===== config.mk =====
export PLATFORM = ihp-sg13g2
export DESIGN_NAME = seg7_io_ctrl
export DESIGN_NICKNAME = d
export VERILOG_FILES = /design/src/rtl/seg7_io_ctrl.sv
export SDC_FILE = /design/constraint.sdc
export NUM_CORES = 1
export LEC_CHECK = 0
export ABC_AREA = 0
export CAP_MARGIN = 15
export CORE_ASPECT_RATIO = 0.7
export CORE_MARGIN = 24
export CORE_UTILIZATION = 28
export DETAILED_ROUTE_END_ITERATION = 8
export DONT_BUFFER_PORTS = 1
export PLACE_DENSITY = 0.53
export SLEW_MARGIN = 20
export SYNTH_ARGS = -nofsm -noshare
export SYNTH_HDL_FRONTEND = slang
export SYNTH_SLANG_ARGS = --single-unit

===== constraint.sdc =====
create_clock -name clock -period 2 [get_ports clock]
set_input_delay 0 -clock clock [delete_from_list [all_inputs] [get_ports clock]]
set_output_delay 0 -clock clock [all_outputs]
set_load 0.03 [all_outputs]

===== src/rtl/seg7_io_ctrl.sv =====
// ----------------------------------------------------------------------------
// seg7_io_ctrl
// Memory-mapped 8-digit seven-segment display controller on the IO bus.
// Holds two digit registers, a digit/decimal-point mask and a control
// register. Digits are time-multiplexed by a scan counter. A registered
// 16-bit readback feeds the IO read path.
//
// Optional feature macro: SEG7_BLINK_EN
//   When defined, a frame counter toggles a blink phase every BLINK_DIV
//   full scan frames. CTRL bit1 (blink_en) blanks the display during the
//   high phase. When undefined, CTRL bit1 is not stored and always reads 0.
//
// Register map (addr = bus address bits [2:1]):
//   0 DLO  : digits 3..0, digit 0 in bits [3:0]
//   1 DHI  : digits 7..4
//   2 MASK : [7:0] digit enable, [15:8] decimal-point enable
//   3 CTRL : bit0 blank_all, bit1 blink_en, [15:2] read as 0
// ----------------------------------------------------------------------------
module seg7_io_ctrl #(
    parameter int unsigned SCAN_DIV  = 50000,
    parameter int unsigned BLINK_DIV = 64
) (
    input  logic        clock,
    input  logic        reset,
    input  logic        segctrl,
    input  logic        iowrite,
    input  logic        ioread,
    input  logic [1:0]  addr,
    input  logic [15:0] wdata,
    output logic [15:0] rdata,
    output logic [7:0]  an,
    output logic [7:0]  seg
);

    // SCAN_DIV=1 still needs a one-bit counter that simply stays at zero.
    localparam int unsigned           SCAN_W    = (SCAN_DIV > 1) ? $clog2(SCAN_DIV) : 1;
    localparam logic [SCAN_W-1:0]     SCAN_LAST = SCAN_W'(SCAN_DIV - 1);

    localparam logic [1:0] ADDR_DLO  = 2'd0;
    localparam logic [1:0] ADDR_DHI  = 2'd1;
    localparam logic [1:0] ADDR_MASK = 2'd2;
    localparam logic [1:0] ADDR_CTRL = 2'd3;

    localparam logic [15:0] MASK_RESET = 16'h00FF;

    // ------------------------------------------------------------------
    // Hex nibble to active-low segments g..a
    // ------------------------------------------------------------------
    function automatic logic [6:0] hex_to_seg(input logic [3:0] nib);
        logic [6:0] s;
        case (nib)
            4'h0:    s = 7'b1000000;
            4'h1:    s = 7'b1111001;
            4'h2:    s = 7'b0100100;
            4'h3:    s = 7'b0110000;
            4'h4:    s = 7'b0011001;
            4'h5:    s = 7'b0010010;
            4'h6:    s = 7'b0000010;
            4'h7:    s = 7'b1111000;
            4'h8:    s = 7'b0000000;
            4'h9:    s = 7'b0010000;
            4'hA:    s = 7'b0001000;
            4'hB:    s = 7'b0000011;
            4'hC:    s = 7'b1000110;
            4'hD:    s = 7'b0100001;
            4'hE:    s = 7'b0000110;
            4'hF:    s = 7'b0001110;
            default: s = 7'b1111111;
        endcase
        return s;
    endfunction

    // ------------------------------------------------------------------
    // State
    // ------------------------------------------------------------------
    logic [15:0]       dlo_r;
    logic [15:0]       dhi_r;
    logic [15:0]       mask_r;
    logic [1:0]        ctrl_r;
    logic [SCAN_W-1:0] scan_cnt_r;
    logic [2:0]        digit_idx_r;

    // ------------------------------------------------------------------
    // Combinational helpers
    // ------------------------------------------------------------------
    logic        wr_en_s;
    logic        rd_en_s;
    logic        scan_wrap_s;
    logic [1:0]  ctrl_wr_s;
    logic [15:0] rd_mux_s;
    logic [31:0] digits_s;
    logic [3:0]  digit_nib_s;
    logic        blink_blank_s;
    logic        lit_s;
    logic [7:0]  an_next_s;
    logic [7:0]  seg_next_s;

    assign wr_en_s     = segctrl & iowrite;
    assign rd_en_s     = segctrl & ioread;
    assign scan_wrap_s = (scan_cnt_r == SCAN_LAST);
    assign digits_s    = {dhi_r, dlo_r};
    assign digit_nib_s = digits_s[{digit_idx_r, 2'b00} +: 4];

`ifdef SEG7_BLINK_EN
    localparam int unsigned        FRAME_W    = (BLINK_DIV > 1) ? $clog2(BLINK_DIV) : 1;
    localparam logic [FRAME_W-1:0] FRAME_LAST = FRAME_W'(BLINK_DIV - 1);

    logic [FRAME_W-1:0] frame_cnt_r;
    logic               blink_phase_r;
    logic               frame_wrap_s;

    assign frame_wrap_s  = scan_wrap_s & (digit_idx_r == 3'd7);
    assign blink_blank_s = ctrl_r[1] & blink_phase_r;
    assign ctrl_wr_s     = wdata[1:0];

    // Count completed 8-digit frames and toggle the blink phase every BLINK_DIV frames
    always_ff @(posedge clock) begin
        if (reset) begin
            frame_cnt_r   <= '0;
            blink_phase_r <= 1'b0;
        end else if (frame_wrap_s) begin
            if (frame_cnt_r == FRAME_LAST) begin
                frame_cnt_r   <= '0;
                blink_phase_r <= ~blink_phase_r;
            end else begin
                frame_cnt_r   <= frame_cnt_r + 1'b1;
            end
        end else begin
            frame_cnt_r   <= frame_cnt_r;
            blink_phase_r <= blink_phase_r;
        end
    end
`else
    // Without blink support only blank_all is kept; bit1 is forced to zero.
    assign blink_blank_s = 1'b0;
    assign ctrl_wr_s     = {1'b0, wdata[0]};
`endif

    // Bus register writes; strobes during reset are ignored
    always_ff @(posedge clock) begin
        if (reset) begin
            dlo_r  <= 16'h0000;
            dhi_r  <= 16'h0000;
            mask_r <= MASK_RESET;
            ctrl_r <= 2'b00;
        end else if (wr_en_s) begin
            case (addr)
                ADDR_DLO:  dlo_r  <= wdata;
                ADDR_DHI:  dhi_r  <= wdata;
                ADDR_MASK: mask_r <= wdata;
                ADDR_CTRL: ctrl_r <= ctrl_wr_s;
                default:   ctrl_r <= ctrl_r;
            endcase
        end else begin
            dlo_r  <= dlo_r;
            dhi_r  <= dhi_r;
            mask_r <= mask_r;
            ctrl_r <= ctrl_r;
        end
    end

    // Readback source selection from the current (pre-write) register values
    always_comb begin
        rd_mux_s = 16'h0000;
        case (addr)
            ADDR_DLO:  rd_mux_s = dlo_r;
            ADDR_DHI:  rd_mux_s = dhi_r;
            ADDR_MASK: rd_mux_s = mask_r;
            ADDR_CTRL: rd_mux_s = {14'h0000, ctrl_r};
            default:   rd_mux_s = 16'h0000;
        endcase
    end

    // Registered readback that holds its value between reads
    always_ff @(posedge clock) begin
        if (reset) begin
            rdata <= 16'h0000;
        end else if (rd_en_s) begin
            rdata <= rd_mux_s;
        end else begin
            rdata <= rdata;
        end
    end

    // Scan counter and digit index; bus traffic never disturbs them
    always_ff @(posedge clock) begin
        if (reset) begin
            scan_cnt_r  <= '0;
            digit_idx_r <= 3'd0;
        end else if (scan_wrap_s) begin
            scan_cnt_r  <= '0;
            digit_idx_r <= digit_idx_r + 3'd1;
        end else begin
            scan_cnt_r  <= scan_cnt_r + 1'b1;
            digit_idx_r <= digit_idx_r;
        end
    end

    // Next anode/segment pattern for the currently selected digit
    always_comb begin
        lit_s      = mask_r[digit_idx_r] & ~ctrl_r[0] & ~blink_blank_s;
        an_next_s  = 8'hFF;
        seg_next_s = 8'hFF;
        if (lit_s) begin
            an_next_s  = ~(8'b0000_0001 << digit_idx_r);
            seg_next_s = {~mask_r[{1'b1, digit_idx_r}], hex_to_seg(digit_nib_s)};
        end else begin
            an_next_s  = 8'hFF;
            seg_next_s = 8'hFF;
        end
    end

    // Register the display drive every cycle
    always_ff @(posedge clock) begin
        if (reset) begin
            an  <= 8'hFF;
            seg <= 8'hFF;
        end else begin
            an  <= an_next_s;
            seg <= seg_next_s;
        end
    end

endmodule


===== ihp-sg13g2_excerpts/config.mk =====
# Excerpt of ihp-sg13g2/config.mk
# A value set with ?= is a default, which the design's own settings replace.
export DONT_USE_CELLS += \
sg13g2_lgcp_1 \
sg13g2_sighold \
sg13g2_slgcp_1 \
sg13g2_dfrbp_2
export IO_PLACER_V ?= Metal2
export IO_PLACER_H ?= Metal3
export MIN_ROUTING_LAYER    ?= Metal2
export MAX_ROUTING_LAYER    ?= Metal5

===== ihp-sg13g2_excerpts/tech.lef =====
# Excerpt of ihp-sg13g2/lef/sg13g2_tech.lef
LAYER Metal2
  TYPE ROUTING ;
  DIRECTION VERTICAL ;
  PITCH 0.48 ;
  WIDTH 0.20 ;
END Metal2
LAYER Metal3
  TYPE ROUTING ;
  DIRECTION HORIZONTAL ;
  PITCH 0.42 ;
  WIDTH 0.20 ;
END Metal3
LAYER Metal4
  TYPE ROUTING ;
  DIRECTION VERTICAL ;
  PITCH 0.48 ;
  WIDTH 0.20 ;
END Metal4
LAYER Metal5
  TYPE ROUTING ;
  DIRECTION HORIZONTAL ;
  PITCH 0.42 ;
  WIDTH 0.20 ;
END Metal5
# Excerpt of ihp-sg13g2/lef/sg13g2_stdcell.lef
SITE CoreSite
  CLASS CORE ;
  SIZE 0.48 BY 3.78 ;
END CoreSite

===== ihp-sg13g2_excerpts/setRC.tcl =====
# Excerpt of ihp-sg13g2/setRC.tcl
# Resistance in kohm and capacitance in pF, per um of wire. Final timing uses extracted values instead.
set_layer_rc -layer Metal2 -resistance 2.53519E-03 -capacitance 1.69121E-04
set_layer_rc -layer Metal3 -resistance 1.54329E-03 -capacitance 1.82832E-04
set_layer_rc -layer Metal4 -resistance 6.31424E-04 -capacitance 1.66454E-04
set_layer_rc -layer Metal5 -resistance 6.84051E-04 -capacitance 8.57431E-05
set_wire_rc -signal -resistance 2.07259E-03 -capacitance 1.73072E-04
set_wire_rc -clock -resistance 2.48603E-03 -capacitance 1.44812E-04

===== ihp-sg13g2_excerpts/cells.lib =====
/* An excerpt, not the whole library; the values are those that the flow read. Cells: for some kinds
   of gate, the type with the most instances after synthesis (run 1). It also covers part of the
   worst setup path after layout (run 1). Delay tables are given for some arcs of that path, cut to
   the rows and columns near its slews and loads. Where several tables fit an arc's edges, the
   slowest sets its delay; tables that set no delay on this path are left out. Further tables are
   examples, with their first few index points only. Everything else is left out. */
/* ihp-sg13g2/lib/sg13g2_stdcell_typ_1p20V_25C.lib */
library (sg13g2_stdcell_typ_1p20V_25C) {
  delay_model : table_lookup;
  capacitive_load_unit (1,pf);
  leakage_power_unit : "1pW";
  time_unit : "1ns";
  voltage_unit : "1V";
  nom_temperature : 25;
  nom_voltage : 1.2;
  operating_conditions (sg13g2_stdcell_typ_1p20V_25C) {
    process : 1;
    temperature : 25;
    voltage : 1.2;
  }
  power_lut_template (POWER_7x7ds1) {
    variable_1 : input_transition_time;
    variable_2 : total_output_net_capacitance;
  }
  lu_table_template (TIMING_DELAY_7x7ds1) {
    variable_1 : input_net_transition;
    variable_2 : total_output_net_capacitance;
  }
  power_lut_template (passive_POWER_7x1ds1) {
    variable_1 : input_transition_time;
  }
  cell (sg13g2_a21oi_1) {
    area : 9.072;
    cell_leakage_power : 114.477;
    pin (Y) {
      direction : "output";
      function : "!((A1*A2)+B1)";
      max_capacitance : 0.3;
    }
    pin (A1) {
      direction : "input";
      capacitance : 0.00301392;
    }
    pin (A2) {
      direction : "input";
      capacitance : 0.00304949;
    }
    pin (B1) {
      direction : "input";
      capacitance : 0.00287829;
    }
  }
  cell (sg13g2_a221oi_1) {
    area : 14.5152;
    pin (Y) {
      direction : "output";
      function : "!((A1*A2)+(B1*B2)+C1)";
      max_capacitance : 0.3;
      timing () {
        related_pin : "A1";
        timing_sense : negative_unate;
        timing_type : combinational;
        when : "(A2 * B1 * !B2 * !C1)";
        cell_rise (TIMING_DELAY_7x7ds1) {
          index_1 ("0.0186, 0.0966");
          index_2 ("0.0234, 0.039, 0.0648");
          values ( \
            "0.30735, 0.444921, 0.671691", \
            "0.3378, 0.475713, 0.703604" \
          );
        }
      }
    }
    pin (A1) {
      direction : "input";
      capacitance : 0.00296655;
    }
    pin (A2) {
      direction : "input";
      capacitance : 0.00300247;
    }
    pin (B1) {
      direction : "input";
      capacitance : 0.00292453;
    }
    pin (B2) {
      direction : "input";
      capacitance : 0.00302059;
    }
    pin (C1) {
      direction : "input";
      capacitance : 0.0028559;
    }
  }
  cell (sg13g2_buf_1) {
    area : 7.2576;
    pin (X) {
      direction : "output";
      function : "A";
      max_capacitance : 0.3;
      timing () {
        related_pin : "A";
        timing_sense : positive_unate;
        timing_type : combinational;
        cell_rise (TIMING_DELAY_7x7ds1) {
          index_1 ("0.0966, 0.174, 0.3294, 0.6408");
          index_2 ("0.001, 0.0234, 0.039, 0.0648");
          values ( \
            "0.0829743, 0.149228, 0.192875, 0.26469", \
            "0.103788, 0.170779, 0.214343, 0.286279", \
            "0.132908, 0.202704, 0.246186, 0.317797", \
            "0.172056, 0.249008, 0.292117, 0.363637" \
          );
        }
      }
    }
    pin (A) {
      direction : "input";
      capacitance : 0.00226339;
    }
  }
  cell (sg13g2_dfrbpq_1) {
    area : 48.9888;
    cell_leakage_power : 510.516;
    pin (Q) {
      direction : "output";
      function : "IQ";
      max_capacitance : 0.3;
    }
    pin (CLK) {
      direction : "input";
      capacitance : 0.00276968;
      internal_power () {
        rise_power (passive_POWER_7x1ds1) {
          index_1 ("0.0186, 0.0966");
          values ( \
            "0.0110468, 0.0106605" \
          );
        }
      }
    }
    pin (D) {
      direction : "input";
      capacitance : 0.00141962;
    }
    pin (RESET_B) {
      direction : "input";
      capacitance : 0.00508666;
    }
    ff (IQ,IQN) {
      clear : "RESET_B'";
      clocked_on : "CLK";
      next_state : "D";
    }
  }
  cell (sg13g2_inv_1) {
    area : 5.4432;
    pin (Y) {
      direction : "output";
      function : "!(A)";
      max_capacitance : 0.3;
      timing () {
        related_pin : "A";
        timing_sense : negative_unate;
        timing_type : combinational;
        cell_fall (TIMING_DELAY_7x7ds1) {
          index_1 ("0.174, 0.3294, 0.6408");
          index_2 ("0.001, 0.0234");
          values ( \
            "0.0504068, 0.151895", \
            "0.0639681, 0.20284", \
            "0.0825663, 0.278092" \
          );
        }
      }
    }
    pin (A) {
      direction : "input";
      capacitance : 0.00286745;
    }
  }
  cell (sg13g2_mux2_1) {
    area : 18.144;
    cell_leakage_power : 246.339;
    pin (X) {
      direction : "output";
      function : "(!S*A0)+(S*A1)";
      max_capacitance : 0.3;
    }
    pin (A0) {
      direction : "input";
      capacitance : 0.00278055;
    }
    pin (A1) {
      direction : "input";
      capacitance : 0.00288461;
    }
    pin (S) {
      direction : "input";
      capacitance : 0.00505031;
    }
  }
  cell (sg13g2_nand2_1) {
    area : 7.2576;
    cell_leakage_power : 81.2456;
    pin (Y) {
      direction : "output";
      function : "!(A*B)";
      max_capacitance : 0.3;
      internal_power () {
        related_pin : "B";
        rise_power (POWER_7x7ds1) {
          index_1 ("0.0186, 0.0966, 0.174");
          index_2 ("0.001, 0.0234, 0.039");
          values ( \
            "0.00191815, 0.00206323, 0.00203896", \
            "0.00176814, 0.00192937, 0.00193448", \
            "0.00188254, 0.00186873, 0.00190522" \
          );
        }
      }
    }
    pin (A) {
      direction : "input";
      capacitance : 0.00288593;
    }
    pin (B) {
      direction : "input";
      capacitance : 0.00297812;
    }
  }
  cell (sg13g2_nor2_1) {
    area : 7.2576;
    cell_leakage_power : 82.9235;
    pin (Y) {
      direction : "output";
      function : "!(A+B)";
      max_capacitance : 0.3;
    }
    pin (A) {
      direction : "input";
      capacitance : 0.00304068;
    }
    pin (B) {
      direction : "input";
      capacitance : 0.00291906;
    }
  }
  cell (sg13g2_o21ai_1) {
    area : 9.072;
    pin (Y) {
      direction : "output";
      function : "!((A1+A2)*B1)";
      max_capacitance : 0.3;
      timing () {
        related_pin : "A2";
        timing_sense : negative_unate;
        timing_type : combinational;
        cell_rise (TIMING_DELAY_7x7ds1) {
          index_1 ("0.0186, 0.0966");
          index_2 ("0.001, 0.0234, 0.039");
          values ( \
            "0.0584838, 0.216364, 0.323736", \
            "0.0878974, 0.251992, 0.359716" \
          );
        }
      }
    }
    pin (A1) {
      direction : "input";
      capacitance : 0.00337155;
    }
    pin (A2) {
      direction : "input";
      capacitance : 0.0033406;
    }
    pin (B1) {
      direction : "input";
      capacitance : 0.00320963;
    }
  }
}

# Use of the excerpt's cells after synthesis (run 1)
# lib_cell n area_um2
set synth_cells_by_type {}
lappend synth_cells_by_type {nand2_1 101 733.0}
lappend synth_cells_by_type {dfrbpq_1 100 4898.9}
lappend synth_cells_by_type {a21oi_1 64 580.6}
lappend synth_cells_by_type {mux2_1 31 562.5}
lappend synth_cells_by_type {nor2_1 26 188.7}
lappend synth_cells_by_type {buf_1 22 159.7}
lappend synth_cells_by_type {a221oi_1 16 232.2}
lappend synth_cells_by_type {o21ai_1 9 81.6}
lappend synth_cells_by_type {inv_1 6 32.7}
lappend synth_cells_by_type {{types not in the excerpt (26)} 133 1877.9}
lappend synth_cells_by_type {total 508 9347.8}

# Worst setup path after layout (run 1), arc by arc
# Loads are pin plus wire capacitance. Wire resistance can move a delay away from a plain table lookup.
dict set report layout_path_start {
  path_type {register to register}
  launch_clk_at_ns 0.2978
}
# lib_cell pins edge_in_out input_wire_delay_ns input_slew_ns fanout output_load_pF cell_delay_ns out_arrival_ns
set layout_arcs {}
lappend layout_arcs {dfrbpq_1 CLK->Q rise->rise 0.0000 0.0305 8 0.0713 0.3597 0.6575}
lappend layout_arcs {buf_1 A->X rise->rise 0.0006 0.2916 7 0.0572 0.2886 0.9468}
lappend layout_arcs {inv_1 A->Y rise->fall 0.0006 0.2378 3 0.0112 0.1091 1.0565}
lappend layout_arcs {a221oi_1 A1->Y fall->rise 0.0001 0.0803 6 0.0267 0.3607 1.4172}
lappend layout_arcs {buf_1 A->X rise->rise 0.0004 0.3856 6 0.0226 0.2083 1.6260}
lappend layout_arcs {a21oi_1 A1->Y rise->fall 0.0002 0.1029 1 0.0032 0.0810 1.7072}
lappend layout_arcs {nor2b_1 B_N->Y fall->fall 0.0000 0.0533 1 0.0042 0.0816 1.7888}
lappend layout_arcs {o21ai_1 A2->Y fall->rise 0.0000 0.0306 1 0.0040 0.0844 1.8732}
dict set report layout_path_end {
  arrival_ns 1.8732
  required_time_ns 2.1686
  path_slack_ns 0.2954
}

==> results.py, run 1 <==
metrics = {
    "global_routing": {
        "vias_in_the_first_global_route": 4048,
        "grt_antenna_before_repair": 0,
        "gr-usage-all-layers_pct": 5.26,
        "grt_start_max_net_pins": 70,
        "grt_overflow": 0,
        "grt_pass1_wl_um": 30700,
    },
    "floorplan": {
        "io_pins": 55,
        "placementRows": 39,
        "initial_utilization_pct": 29.1,
        "die_area_um2": 53500,
        "die_width_um": 266,
        "die_boundary_height_um": 201,
        "n_tap_cell": 0,
        "coreArea_um2": 32100,
    },
    "cts": {
        "clk_latency_worst_skew_pair_ns": 0.30,
        "post-cts-setup-buffers": 0,
        "cts_root_buf": "buf_8",
        "tritoncts": "done",
        "cts.htree.levels": 4,
        "cts_clk_pin_slew_worst_paths_ns": 0.03,
        "cts_made_buffers": 17,
        "clock_path_buffers": 2,
        "cts_sinks": 100,
    },
    "route": {
        "finalWirelength_um": 21000,
        "vias_per_cell": 5.83,
        "route.antenna.remaining_nets": 0,
        "drt-initial-drc-count": 168,
        "remaining_drc_errors": 0,
        "post_drt_wl_per_cell_um": 31.5,
        "first_pass_iteration_count_of_the_detailed_router": 5,
        "dr_total_vias": 3896,
    },
    "synthesis": {
        "netlist_top_cells_count": "101 x nand2_1, 100 x dfrbpq_1, 64 x a21oi_1, 31 x mux2_1, 26 x nor2_1",
        "largest_family_of_logic_cells_by_synthesized_area": "simple AND/OR/NAND/NOR gates",
        "synthSimpleGateAreaFrac_pct": 18.2,
        "yosys.cell_count.top_type": "nand2_1",
        "post_synth_main_area_contributors": "dfrbpq_1 52%, nand2_1 7.8%, a21oi_1 6.2%",
        "synth_seq_cells": 100,
        "multiplexer_fraction_of_the_synthesized_cell_area_pct": 10.5,
        "synthXorXnorAreaFrac_pct": 2.80,
        "yosys_synthesis_warning_count": 1,
        "post_synth.cell_area_avg_um2": 18.4,
        "post_synth_inst_count": 508,
        "yosysUniqueCellTypes": 35,
        "post-synth-top-area-cell": "dfrbpq_1",
        "synth.yosys.seq_area_share_pct": 52.4,
        "synth_top_area_share_pct": 52.4,
        "synth_compound_gate_area_share_pct": 9.84,
        "netlist_area_um2": 9350,
        "dominantRegCellSynth": "dfrbpq_1",
    },
    "power": {
        "p_leak_nw": 1360,
        "ir_worst_vdd_mv": 17.9,
        "clock_power_share_pct": 38.2,
        "total_power_mw": 4.83,
        "power.combinational.fraction_pct": 4.3,
        "power.net_switching_uw": 806,
        "seq_power_share_pct": 57.5,
        "sw_frac_of_total_pct": 16.7,
        "internal_power_mw": 4.02,
        "power_per_cell_area_nw_per_um2": 432,
    },
    "sta": {
        "setup_violations": 0,
        "final_hold_violation_count": 0,
        "fin_crit_sh_pct": 85.2,
        "drv_fanout": 1,
        "timing.hold.ws_ns": 0.0174,
        "layout_min_cycle_time_ns": 1.70,
        "setup-tns-final_ns": 0,
        "max-slew-margin-rel_pct": 84.3,
        "final.setup_skew_ns": 0.00367,
        "final_critical_path_setup_slack_ns": 0.295,
        "max_clock_freq_mhz": 587,
        "rsz0062_at_grt": "no",
        "transition_at_the_pin_with_the_smallest_max_transition_slack_ns": 0.394,
        "drv_slew": 0,
    },
    "worst_setup_path": {
        "critical_path.startpoint_type": "register",
        "timing.setup.critical_path_class": "register to register",
        "critPathArrivalTime_ns": 1.87,
        "critical_path.endpoint_type": "register",
        "worstPathRequired_ns": 2.17,
        "worstPathMaxFanout": 8,
    },
    "cells_and_area": {
        "final_layout_size_suffix_gt1_share_pct": 4.19,
        "finalNetCount": 681,
        "layout.filler_cells": 2048,
        "multi_input_area_um2": 3870,
        "register_area_um2": 4900,
        "syn2layout_area_growth_pct": 19.7,
        "n_antenna_cell": 0,
    },
    "place": {
        "preCtsSetupSlack_ns": 0.327,
        "number_of_buffer_cells_added_on_primary_ports": 0,
        "place_congestion": 0.478,
        "dpl.hpwl_um": 15100,
    },
    "run_status": {
        "outcome": "complete, but fails checks",
        "failed_checks": "max-fanout violations",
    },
    "flow_run": {
        "max-cap-violations": 0,
    },
    "min_path": {
        "hold_class": "input port to register",
    },
}
registers in the layout (all words and copies together) (netlist names):
name,cells
digit_idx_r,3
scan_cnt_r,16
dhi_r,16
seg,8
mask_r,16
ctrl_r,1
an,8
rdata,16
dlo_r,16
layer usage:
| metal | vias to the layer above | routed length, um | track usage, % |
|---|---|---|---|
| Metal1 | 2059 | - | - |
| Metal2 | 1784 | 10200 | 11.8 |
| Metal3 | 53 | 10600 | 9.42 |
| Metal4 | 0 | 236 | 0 |
| Metal5 | - | 0 | 0 |
power groups by stage:
stage / Clock, mW / Combinational (mW) / Sequential, mW
after floorplan: 0 / 0.132 / 2.79
after global placement: 0 / 0.130 / 2.81
after detailed placement: 0 / 0.132 / 2.81
after CTS: 1.88 / 0.197 / 2.78
after global routing: 1.96 / 0.231 / 2.78
final: 1.85 / 0.208 / 2.78
logic make-up (layout without fill, tap and decap cells):
logic type / Yosys count / count (layout)
muxes: 42 / 42
xor gates and xnor gates: 18 / 18
buffers and inverters: 52 / 113
AOI/OAI and AO/OA: 91 / 91
and+or+nand+nor: 204 / 204
other: 1 / 100
DFF: 100 / 100
cells in the final DEF (no fill, tap or decap), types with 12 or more instances in the layout:
master / count
a21oi_1: 64
a221oi_1: 16
buf_1: 45
buf_16: 16
dfrbpq_1: 100
dlygate4sd3_1: 31
inv_1: 18
mux2_1: 31
nand2_1: 101
nand3_1: 12
nor2_1: 26
nor3_1: 20
tiehi: 100
final cells by class:
cell class                      count  area share [%]
Multi-Input combinational cell    355            34.6
Sequential cell                   100            43.8
Tie cell                          100            6.49
Inverter                            7           0.357
Clock inverter                     12           0.584
Clock buffer                       17            6.70
Timing Repair Buffer               77            7.52
per-stage QoR:
stage / cell area (um^2) / std cells / utilization (%)
after floorplan: 10100 / 607 / -
after global placement: 9750 / 592 / 30.4
after detailed placement: 9750 / 592 / 30.4
after CTS: 11100 / 652 / 34.5
after global routing: 11200 / 668 / 34.8
final: 11200 / 668 / 34.8
path summary, 6_finish.rpt:
| kind | from | to | slack (ns) | cells past startpoint |
|---|---|---|---|---|
| setup reg to reg | digit_idx_r[0] | seg[1] | 0.30 | 7 |
| hold reg to reg | dhi_r[7] | dhi_r[7] | 0.32 | 2 |
| hold / removal | addr[1] | rdata[3] | 0.02 | 3 |
| setup / recovery | digit_idx_r[0] | seg[1] | 0.30 | 7 |
repair_timing:
item | in CTS | in global routing
hold buffers | 31 | 0
endpoints found under the hold margin | 84 | 0
gates resized for setup | 0 | 0
worst max-delay path, stage by stage (launching register included):
cell	delay [ns]
dfrbpq_1	0.36
buf_1	0.29
inv_1	0.11
a221oi_1	0.36
buf_1	0.21
a21oi_1	0.08
nor2b_1	0.08
o21ai_1	0.08
Note: power is estimated with default switching activity, not from simulation.
==> run 2: changes to the inputs <==
--- a/config.mk
+++ b/config.mk
@@ -6,13 +6,13 @@
 export NUM_CORES = 1
 export LEC_CHECK = 0
 export ABC_AREA = 0
+export BUFFER_PORTS_ARGS = -buffer_cell sg13g2_buf_2
 export CAP_MARGIN = 15
 export CORE_ASPECT_RATIO = 0.7
 export CORE_MARGIN = 24
 export CORE_UTILIZATION = 28
 export DETAILED_ROUTE_END_ITERATION = 8
-export DONT_BUFFER_PORTS = 1
-export PLACE_DENSITY = 0.53
+export PLACE_DENSITY = 0.55
 export SLEW_MARGIN = 20
 export SYNTH_ARGS = -nofsm -noshare
 export SYNTH_HDL_FRONTEND = slang
==> run 2 against run 1 <==
  * The run still ends with max-fanout violations unresolved
  * First-iteration DRC count is 14% lower
  * Sequential power barely moved
  * Critical path depth is 2 higher
  * Final cell count rose by 6.1%
  * Utilization rose by 0.83 points
  * Clock power about the same
  * Total power increased by 0.27%
  * Worst hold slack better by 0.020 ns
  * Via count rose by 2.2%
  * Routed wire length fell by 6.2%
  * Sequential share of layout area down 1.0 points
  * Die area did not move
==> results.py, run 2 (synthesis gave the netlist of run 1 again) <==
metrics = {
    "cells_and_area": {
        "most_used_cells_in_the_layout_excluding_fill_and_tap_cells": "101 x nand2_1, 100 x dfrbpq_1, 100 x tiehi",
        "n_antenna_cell": 0,
        "final_layout_size_suffix_gt1_share_pct": 11.4,
        "finish.cell_count_without_fillers": 709,
        "syn2layout_area_growth_pct": 22.6,
        "layout.cells.most_common": "nand2_1",
        "finalNetCount": 722,
    },
    "floorplan": {
        "io_pins": 55,
        "n_tap_cell": 0,
        "die_width_um": 266,
        "placementRows": 39,
        "die_boundary_height_um": 201,
        "initial_utilization_pct": 29.1,
        "coreArea_um2": 32100,
        "die_area_um2": 53500,
    },
    "sta": {
        "rsz0062_at_grt": "no",
        "final_hold_violation_count": 0,
        "final.setup_skew_ns": 0.00714,
        "drv_fanout": 1,
        "setup_violations": 0,
        "transition_at_the_pin_with_the_smallest_max_transition_slack_ns": 0.476,
        "layout_min_cycle_time_ns": 1.68,
        "timing.hold.ws_ns": 0.0374,
        "max_clock_freq_mhz": 595,
        "fin_crit_sh_pct": 84.0,
        "drv_slew": 0,
        "setup-tns-final_ns": 0,
        "max-slew-margin-rel_pct": 81.0,
    },
    "route": {
        "drt-initial-drc-count": 145,
        "route.antenna.remaining_nets": 0,
        "metal4_length_um": 169,
        "finalWirelength_um": 19700,
        "metal3_length_um": 10000,
        "wl_metal2_um": 9570,
        "remaining_drc_errors": 0,
        "first_pass_iteration_count_of_the_detailed_router": 4,
        "vias_per_cell": 5.61,
        "dr_total_vias": 3980,
        "post_drt_wl_per_cell_um": 27.8,
    },
    "place": {
        "numPlacedInstances": 663,
        "dpl.hpwl_um": 15900,
        "place_congestion": 0.495,
        "number_of_buffer_cells_added_on_primary_ports": 54,
    },
    "power": {
        "power.combinational.fraction_pct": 5.5,
        "clock_power_share_pct": 37.9,
        "ir_worst_vdd_mv": 5.27,
        "internal_power_mw": 4.04,
        "p_leak_nw": 1340,
        "seq_power_share_pct": 56.7,
        "sw_frac_of_total_pct": 16.6,
        "power.net_switching_uw": 805,
        "power_per_cell_area_nw_per_um2": 423,
    },
    "global_routing": {
        "grt_antenna_before_repair": 0,
        "vias_in_the_first_global_route": 4323,
        "grt_pass1_wl_um": 30600,
        "grt_start_max_net_pins": 17,
        "gr-usage-all-layers_pct": 5.14,
        "grt_overflow": 0,
    },
    "worst_setup_path": {
        "timing.critical_path.mode_cell": "buf_1",
        "worstPathRequired_ns": 2.17,
        "path_cells": "buf_1 > buf_1 > mux4_1 > mux2_1 > buf_1 > nor2b_1 > nor2b_2 > a21oi_1 > o21ai_1",
        "worstPathMaxFanout": 7,
        "critical_path.startpoint_type": "register",
        "timing.critical_path.slowest_stage_cell": "dfrbpq_1",
        "critPathArrivalTime_ns": 1.85,
        "critical_path.endpoint_type": "register",
        "critPathMaxStageDelay_ns": 0.28,
        "timing.setup.critical_path_class": "register to register",
        "crit_family": "buffers and inverters",
        "worst-path-buf-inv": 3,
        "r2r_setup_slack_ns": 0.32,
    },
    "run_status": {
        "failed_checks": "max-fanout violations",
        "outcome": "complete, but fails checks",
    },
    "cts": {
        "clk_latency_worst_skew_pair_ns": 0.30,
        "tritoncts": "done",
        "cts_made_buffers": 17,
        "clock_path_buffers": 2,
        "cts.htree.levels": 4,
        "cts_root_buf": "buf_8",
        "cts_clk_pin_slew_worst_paths_ns": 0.03,
        "cts_sinks": 100,
    },
    "min_path": {
        "hold_class": "input port to register",
    },
    "flow_run": {
        "max-cap-violations": 0,
    },
}
==> run 2: cell count changes in the layout (fill, tap and decap cells not counted), sizes merged <==
cell,previous run,this run
buf,63,118
dlygate4sd3,31,17
==> run 2: worst paths after layout <==
check	end	from	cells after the start
min reg2reg	rdata[5]	rdata[5]	2
max reg2reg	seg[0]	digit_idx_r[1]	9
min	rdata[0]	ioread	4
max	seg[0]	digit_idx_r[1]	9
==> run 2: timing repair <==
action                                  in CTS  in global routing
endpoints found under the setup margin       0                  0
hold buffers                                17                  0
setup buffers                                0                  0
endpoints found under the hold margin       50                  0
gates resized for setup                      0                  0
==> run 2: power by group through the flow <==
stage	clock network, mW	registers [mW]	logic, mW
after floorplan	0	2.79	0.132
after global placement	0	2.77	0.240
after detailed placement	0	2.77	0.243
after CTS	1.88	2.75	0.265
after global routing	1.95	2.75	0.295
final	1.83	2.75	0.265
==> run 2: tightest hold or removal path: stages <==
cell,delay (ns)
buf_2,0.06
nand2_1,0.11
nand2_1,0.06
a21oi_1,0.06
==> run 2: through the flow <==
stage / power, mW / util [%] / setup WS, ns / cell area, um^2
floorplan: 2.92 / - / 0.765 / 10100
global placement: 3.01 / 32.3 / 0.428 / 10400
detailed placement: 3.01 / 32.3 / 0.333 / 10400
CTS: 4.89 / 35.7 / 0.348 / 11500
global route: 4.99 / 35.7 / 0.216 / 11500
finish: 4.84 / 35.7 / 0.319 / 11500
==> run 2: cell type report <==
class	count	area [um^2]
multi-input cells	355	3870
tie cells	100	726
flip-flops and latches	100	4900
inverters	7	39.9
repair buffers	118	1110
clock inverters	12	65.3
clock buffers	17	749
fillers	2068	20700
==> run 2: per-layer routing <==
metal	GRT usage (%)	part of all wire, %	vias to the layer above
Metal4	0	0.86	0
Metal1	-	-	2142
Metal2	11.4	48	1789
Metal3	9.33	51	49
Metal5	0	0	-
==> run 3: changes to the inputs <==
--- a/config.mk
+++ b/config.mk
@@ -5,14 +5,14 @@
 export SDC_FILE = /design/constraint.sdc
 export NUM_CORES = 1
 export LEC_CHECK = 0
-export ABC_AREA = 0
+export ABC_AREA = 1
 export BUFFER_PORTS_ARGS = -buffer_cell sg13g2_buf_2
 export CAP_MARGIN = 15
 export CORE_ASPECT_RATIO = 0.7
 export CORE_MARGIN = 24
 export CORE_UTILIZATION = 28
 export DETAILED_ROUTE_END_ITERATION = 8
-export PLACE_DENSITY = 0.55
+export PLACE_DENSITY = 0.57
 export SLEW_MARGIN = 20
 export SYNTH_ARGS = -nofsm -noshare
 export SYNTH_HDL_FRONTEND = slang
==> constraint.sdc (replaced) <==
create_clock -name clock -period 1.4 [get_ports clock]
set_input_delay 0 -clock clock [delete_from_list [all_inputs] [get_ports clock]]
set_output_delay 0 -clock clock [all_outputs]
set_load 0.03 [all_outputs]
==> run 3 against run 2 <==
  * The flow still finishes with violations (max-fanout violations)
  * Total power grew 45%
  * Sequential power up 44%
  * Clock skew fell by 0.0011 ns
  * Routed wire length up 1.1%
  * Worst hold slack got worse by 0.022 ns
  * Synthesized area shrank 8.7%
  * Combinational power is 54% higher
  * Via count is 11% higher
  * Global-route usage grew 0.28 points
  * Flip-flop and latch count is the same
  * Critical endpoint is now seg[3]
  * Highest routed layer is now Metal5
==> results.py, run 3 <==
metrics = {
    "global_routing": {
        "grt_antenna_before_repair": 0,
        "grt_start_max_net_pins": 17,
        "grt_pass1_wl_um": 30100,
        "grt_overflow": 0,
        "gr-usage-all-layers_pct": 5.43,
        "vias_in_the_first_global_route": 4497,
    },
    "floorplan": {
        "placementRows": 37,
        "io_pins": 55,
        "die_area_um2": 49800,
        "n_tap_cell": 0,
        "die_boundary_height_um": 194,
        "die_width_um": 257,
        "initial_utilization_pct": 29.3,
        "coreArea_um2": 29100,
    },
    "route": {
        "route.antenna.remaining_nets": 0,
        "post_drt_wl_per_cell_um": 25.4,
        "vias_per_cell": 5.60,
        "wl_metal2_um": 9300,
        "metal4_length_um": 472,
        "metal3_length_um": 10200,
        "first_pass_iteration_count_of_the_detailed_router": 4,
        "drt-initial-drc-count": 207,
        "dr_total_vias": 4398,
        "finalWirelength_um": 19900,
        "remaining_drc_errors": 0,
    },
    "worst_setup_path": {
        "ff2ff_path_depth": 11,
        "critical_path.startpoint_type": "register",
        "worstPathRequired_ns": 1.58,
        "timing.setup.critical_path_class": "register to register",
        "crit_path_end": "seg[3]",
        "critical_path.reg2reg.endpoint": "seg[3]",
        "cp-startpoint": "digit_idx_r[1]",
        "worst_r2r_startpoint": "digit_idx_r[1]",
        "critical_path.endpoint_type": "register",
        "r2r_setup_slack_ns": 0.07,
        "critPathArrivalTime_ns": 1.52,
        "worstPathMaxFanout": 8,
    },
    "cts": {
        "cts_made_buffers": 17,
        "cts_sinks": 100,
        "cts_root_buf": "buf_8",
        "clock_path_buffers": 2,
        "cts.htree.levels": 4,
        "tritoncts": "done",
        "cts_clk_pin_slew_worst_paths_ns": 0.03,
        "clk_latency_worst_skew_pair_ns": 0.30,
    },
    "power": {
        "total_power_mw": 7.01,
        "p_leak_nw": 1160,
        "ir_worst_vdd_mv": 10.8,
        "power_per_cell_area_nw_per_um2": 616,
    },
    "cells_and_area": {
        "syn2layout_area_growth_pct": 33.4,
        "layout.cells.most_common": "tiehi",
        "most_used_cells_in_the_layout_excluding_fill_and_tap_cells": "100 x tiehi, 97 x dfrbpq_1, 89 x inv_1",
        "n_antenna_cell": 0,
        "layout.filler_cells": 1863,
        "final_layout_size_suffix_gt1_share_pct": 14.3,
        "finalNetCount": 798,
    },
    "synthesis": {
        "post-synth-top-area-cell": "dfrbpq_1",
        "netlist_area_um2": 8530,
        "post_synth_inst_count": 534,
        "yosysUniqueCellTypes": 26,
        "post_synth.cell_area_avg_um2": 16.0,
        "yosys_synthesis_warning_count": 1,
        "dominantRegCellSynth": "dfrbpq_1",
        "netlist_top_cells_count": "100 x dfrbpq_1, 89 x a21oi_1, 80 x inv_1, 74 x o21ai_1, 35 x nor2_1",
        "yosys.cell_count.top_type": "dfrbpq_1",
        "synth_seq_cells": 100,
        "post_synth_main_area_contributors": "dfrbpq_1 57%, a21oi_1 9.5%, o21ai_1 7.9%",
        "synth.yosys.seq_area_share_pct": 57.4,
        "synth_top_area_share_pct": 57.4,
    },
    "run_status": {
        "failed_checks": "max-fanout violations",
        "outcome": "complete, but fails checks",
    },
    "place": {
        "dpl.hpwl_um": 15100,
        "number_of_buffer_cells_added_on_primary_ports": 54,
        "place_congestion": 0.509,
    },
    "sta": {
        "setup-tns-final_ns": 0,
        "final_hold_violation_count": 0,
        "transition_at_the_pin_with_the_smallest_max_transition_slack_ns": 0.297,
        "final.setup_skew_ns": 0.00600,
        "layout_min_cycle_time_ns": 1.33,
        "max_clock_freq_mhz": 750,
        "rsz0062_at_grt": "yes",
        "fin_crit_sh_pct": 95.2,
        "drv_slew": 0,
        "max-slew-margin-rel_pct": 88.1,
        "drv_fanout": 1,
        "setup_violations": 0,
    },
    "min_path": {
        "hold_class": "input port to register",
    },
    "flow_run": {
        "max-cap-violations": 0,
    },
}
[run 3: power by group]
group	internal (mW)	total [mW]	switching, mW
clock network	1.74	2.64	0.904
registers	3.92	3.96	0.0442
logic	0.146	0.407	0.260
total	5.80	7.01	1.21
[run 3: final cells by class]
| type | count | area (um^2) | area share, % |
|---|---|---|---|
| sequential | 100 | 4900 | 43.1 |
| clock buffer | 17 | 749 | 6.58 |
| inverter | 80 | 441 | 3.87 |
| timing repair buffer | 153 | 1470 | 12.9 |
| tie | 100 | 726 | 6.38 |
| clock inverter | 12 | 65.3 | 0.574 |
| multi-input combinational | 323 | 3030 | 26.6 |
[run 3: worst max-delay path: stages, from the launching register on]
cell and delay (ns):
dfrbpq_2 0.22, inv_1 0.07, nor2_2 0.11, buf_8 0.11, buf_1 0.07, a22oi_1 0.05, nand3_1 0.07, nand2_2 0.15
nor2_2 0.10, nand2_1 0.09, o21ai_1 0.10, nand2b_1 0.09
[run 3: repair_timing]
action / 4_1_cts / 5_1_grt
resized for setup: 2 / 22
endpoints found under the setup margin: 3 / 18
pin swaps: 0 / 9
setup buffers: 2 / 12
endpoints found under the hold margin: 48 / 0
hold buffers: 19 / 0
[run 3: logic make-up after synthesis]
logic type	after synthesis	share of synthesized area, %
AO/OA/AOI/OAI	201	22.4
AND/OR/NAND/NOR	122	12.4
other	1	0.0851
buffers and inverters	110	7.68
flip-flops	100	57.4
[run 3: worst min path at each step]
stage | end | slack [ns] | from | cells past startpoint
final | rdata[1] | 0.02 | ioread | 4
after global routing | rdata[1] | 0.02 | ioread | 4
after CTS | rdata[1] | 0.003 | ioread | 4
after detailed placement | mask_r[11] | 0.19 | wdata[11] | 3
after global placement | mask_r[8] | 0.19 | wdata[8] | 3
after floorplan | mask_r[15] | 0.1 | wdata[15] | 2
[run 3: per-layer routing]
metal   global-route usage [%]  share of wire (%)
Metal5                       0               0.12
Metal3                    10.0                 51
Metal4                  0.0268                2.4
Metal2                    11.8                 47
[run 3: metrics by stage]
| stage | instance area, um^2 | util [%] | hold WS, ns | cells | worst slack, ns |
|---|---|---|---|---|---|
| 2_1_floorplan | 9250 | - | 0.0995 | 633 | 0.0857 |
| 3_3_place_gp | 10100 | 34.5 | 0.192 | 723 | 0.00563 |
| 3_5_place_dp | 10100 | 34.5 | 0.191 | 723 | -0.00893 |
| 4_1_cts | 11200 | 38.5 | 0.00266 | 773 | 0.0217 |
| 5_1_grt | 11400 | 39.1 | 0.0246 | 785 | -0.0642 |
| 6_report | 11400 | 39.1 | 0.0155 | 785 | 0.0669 |
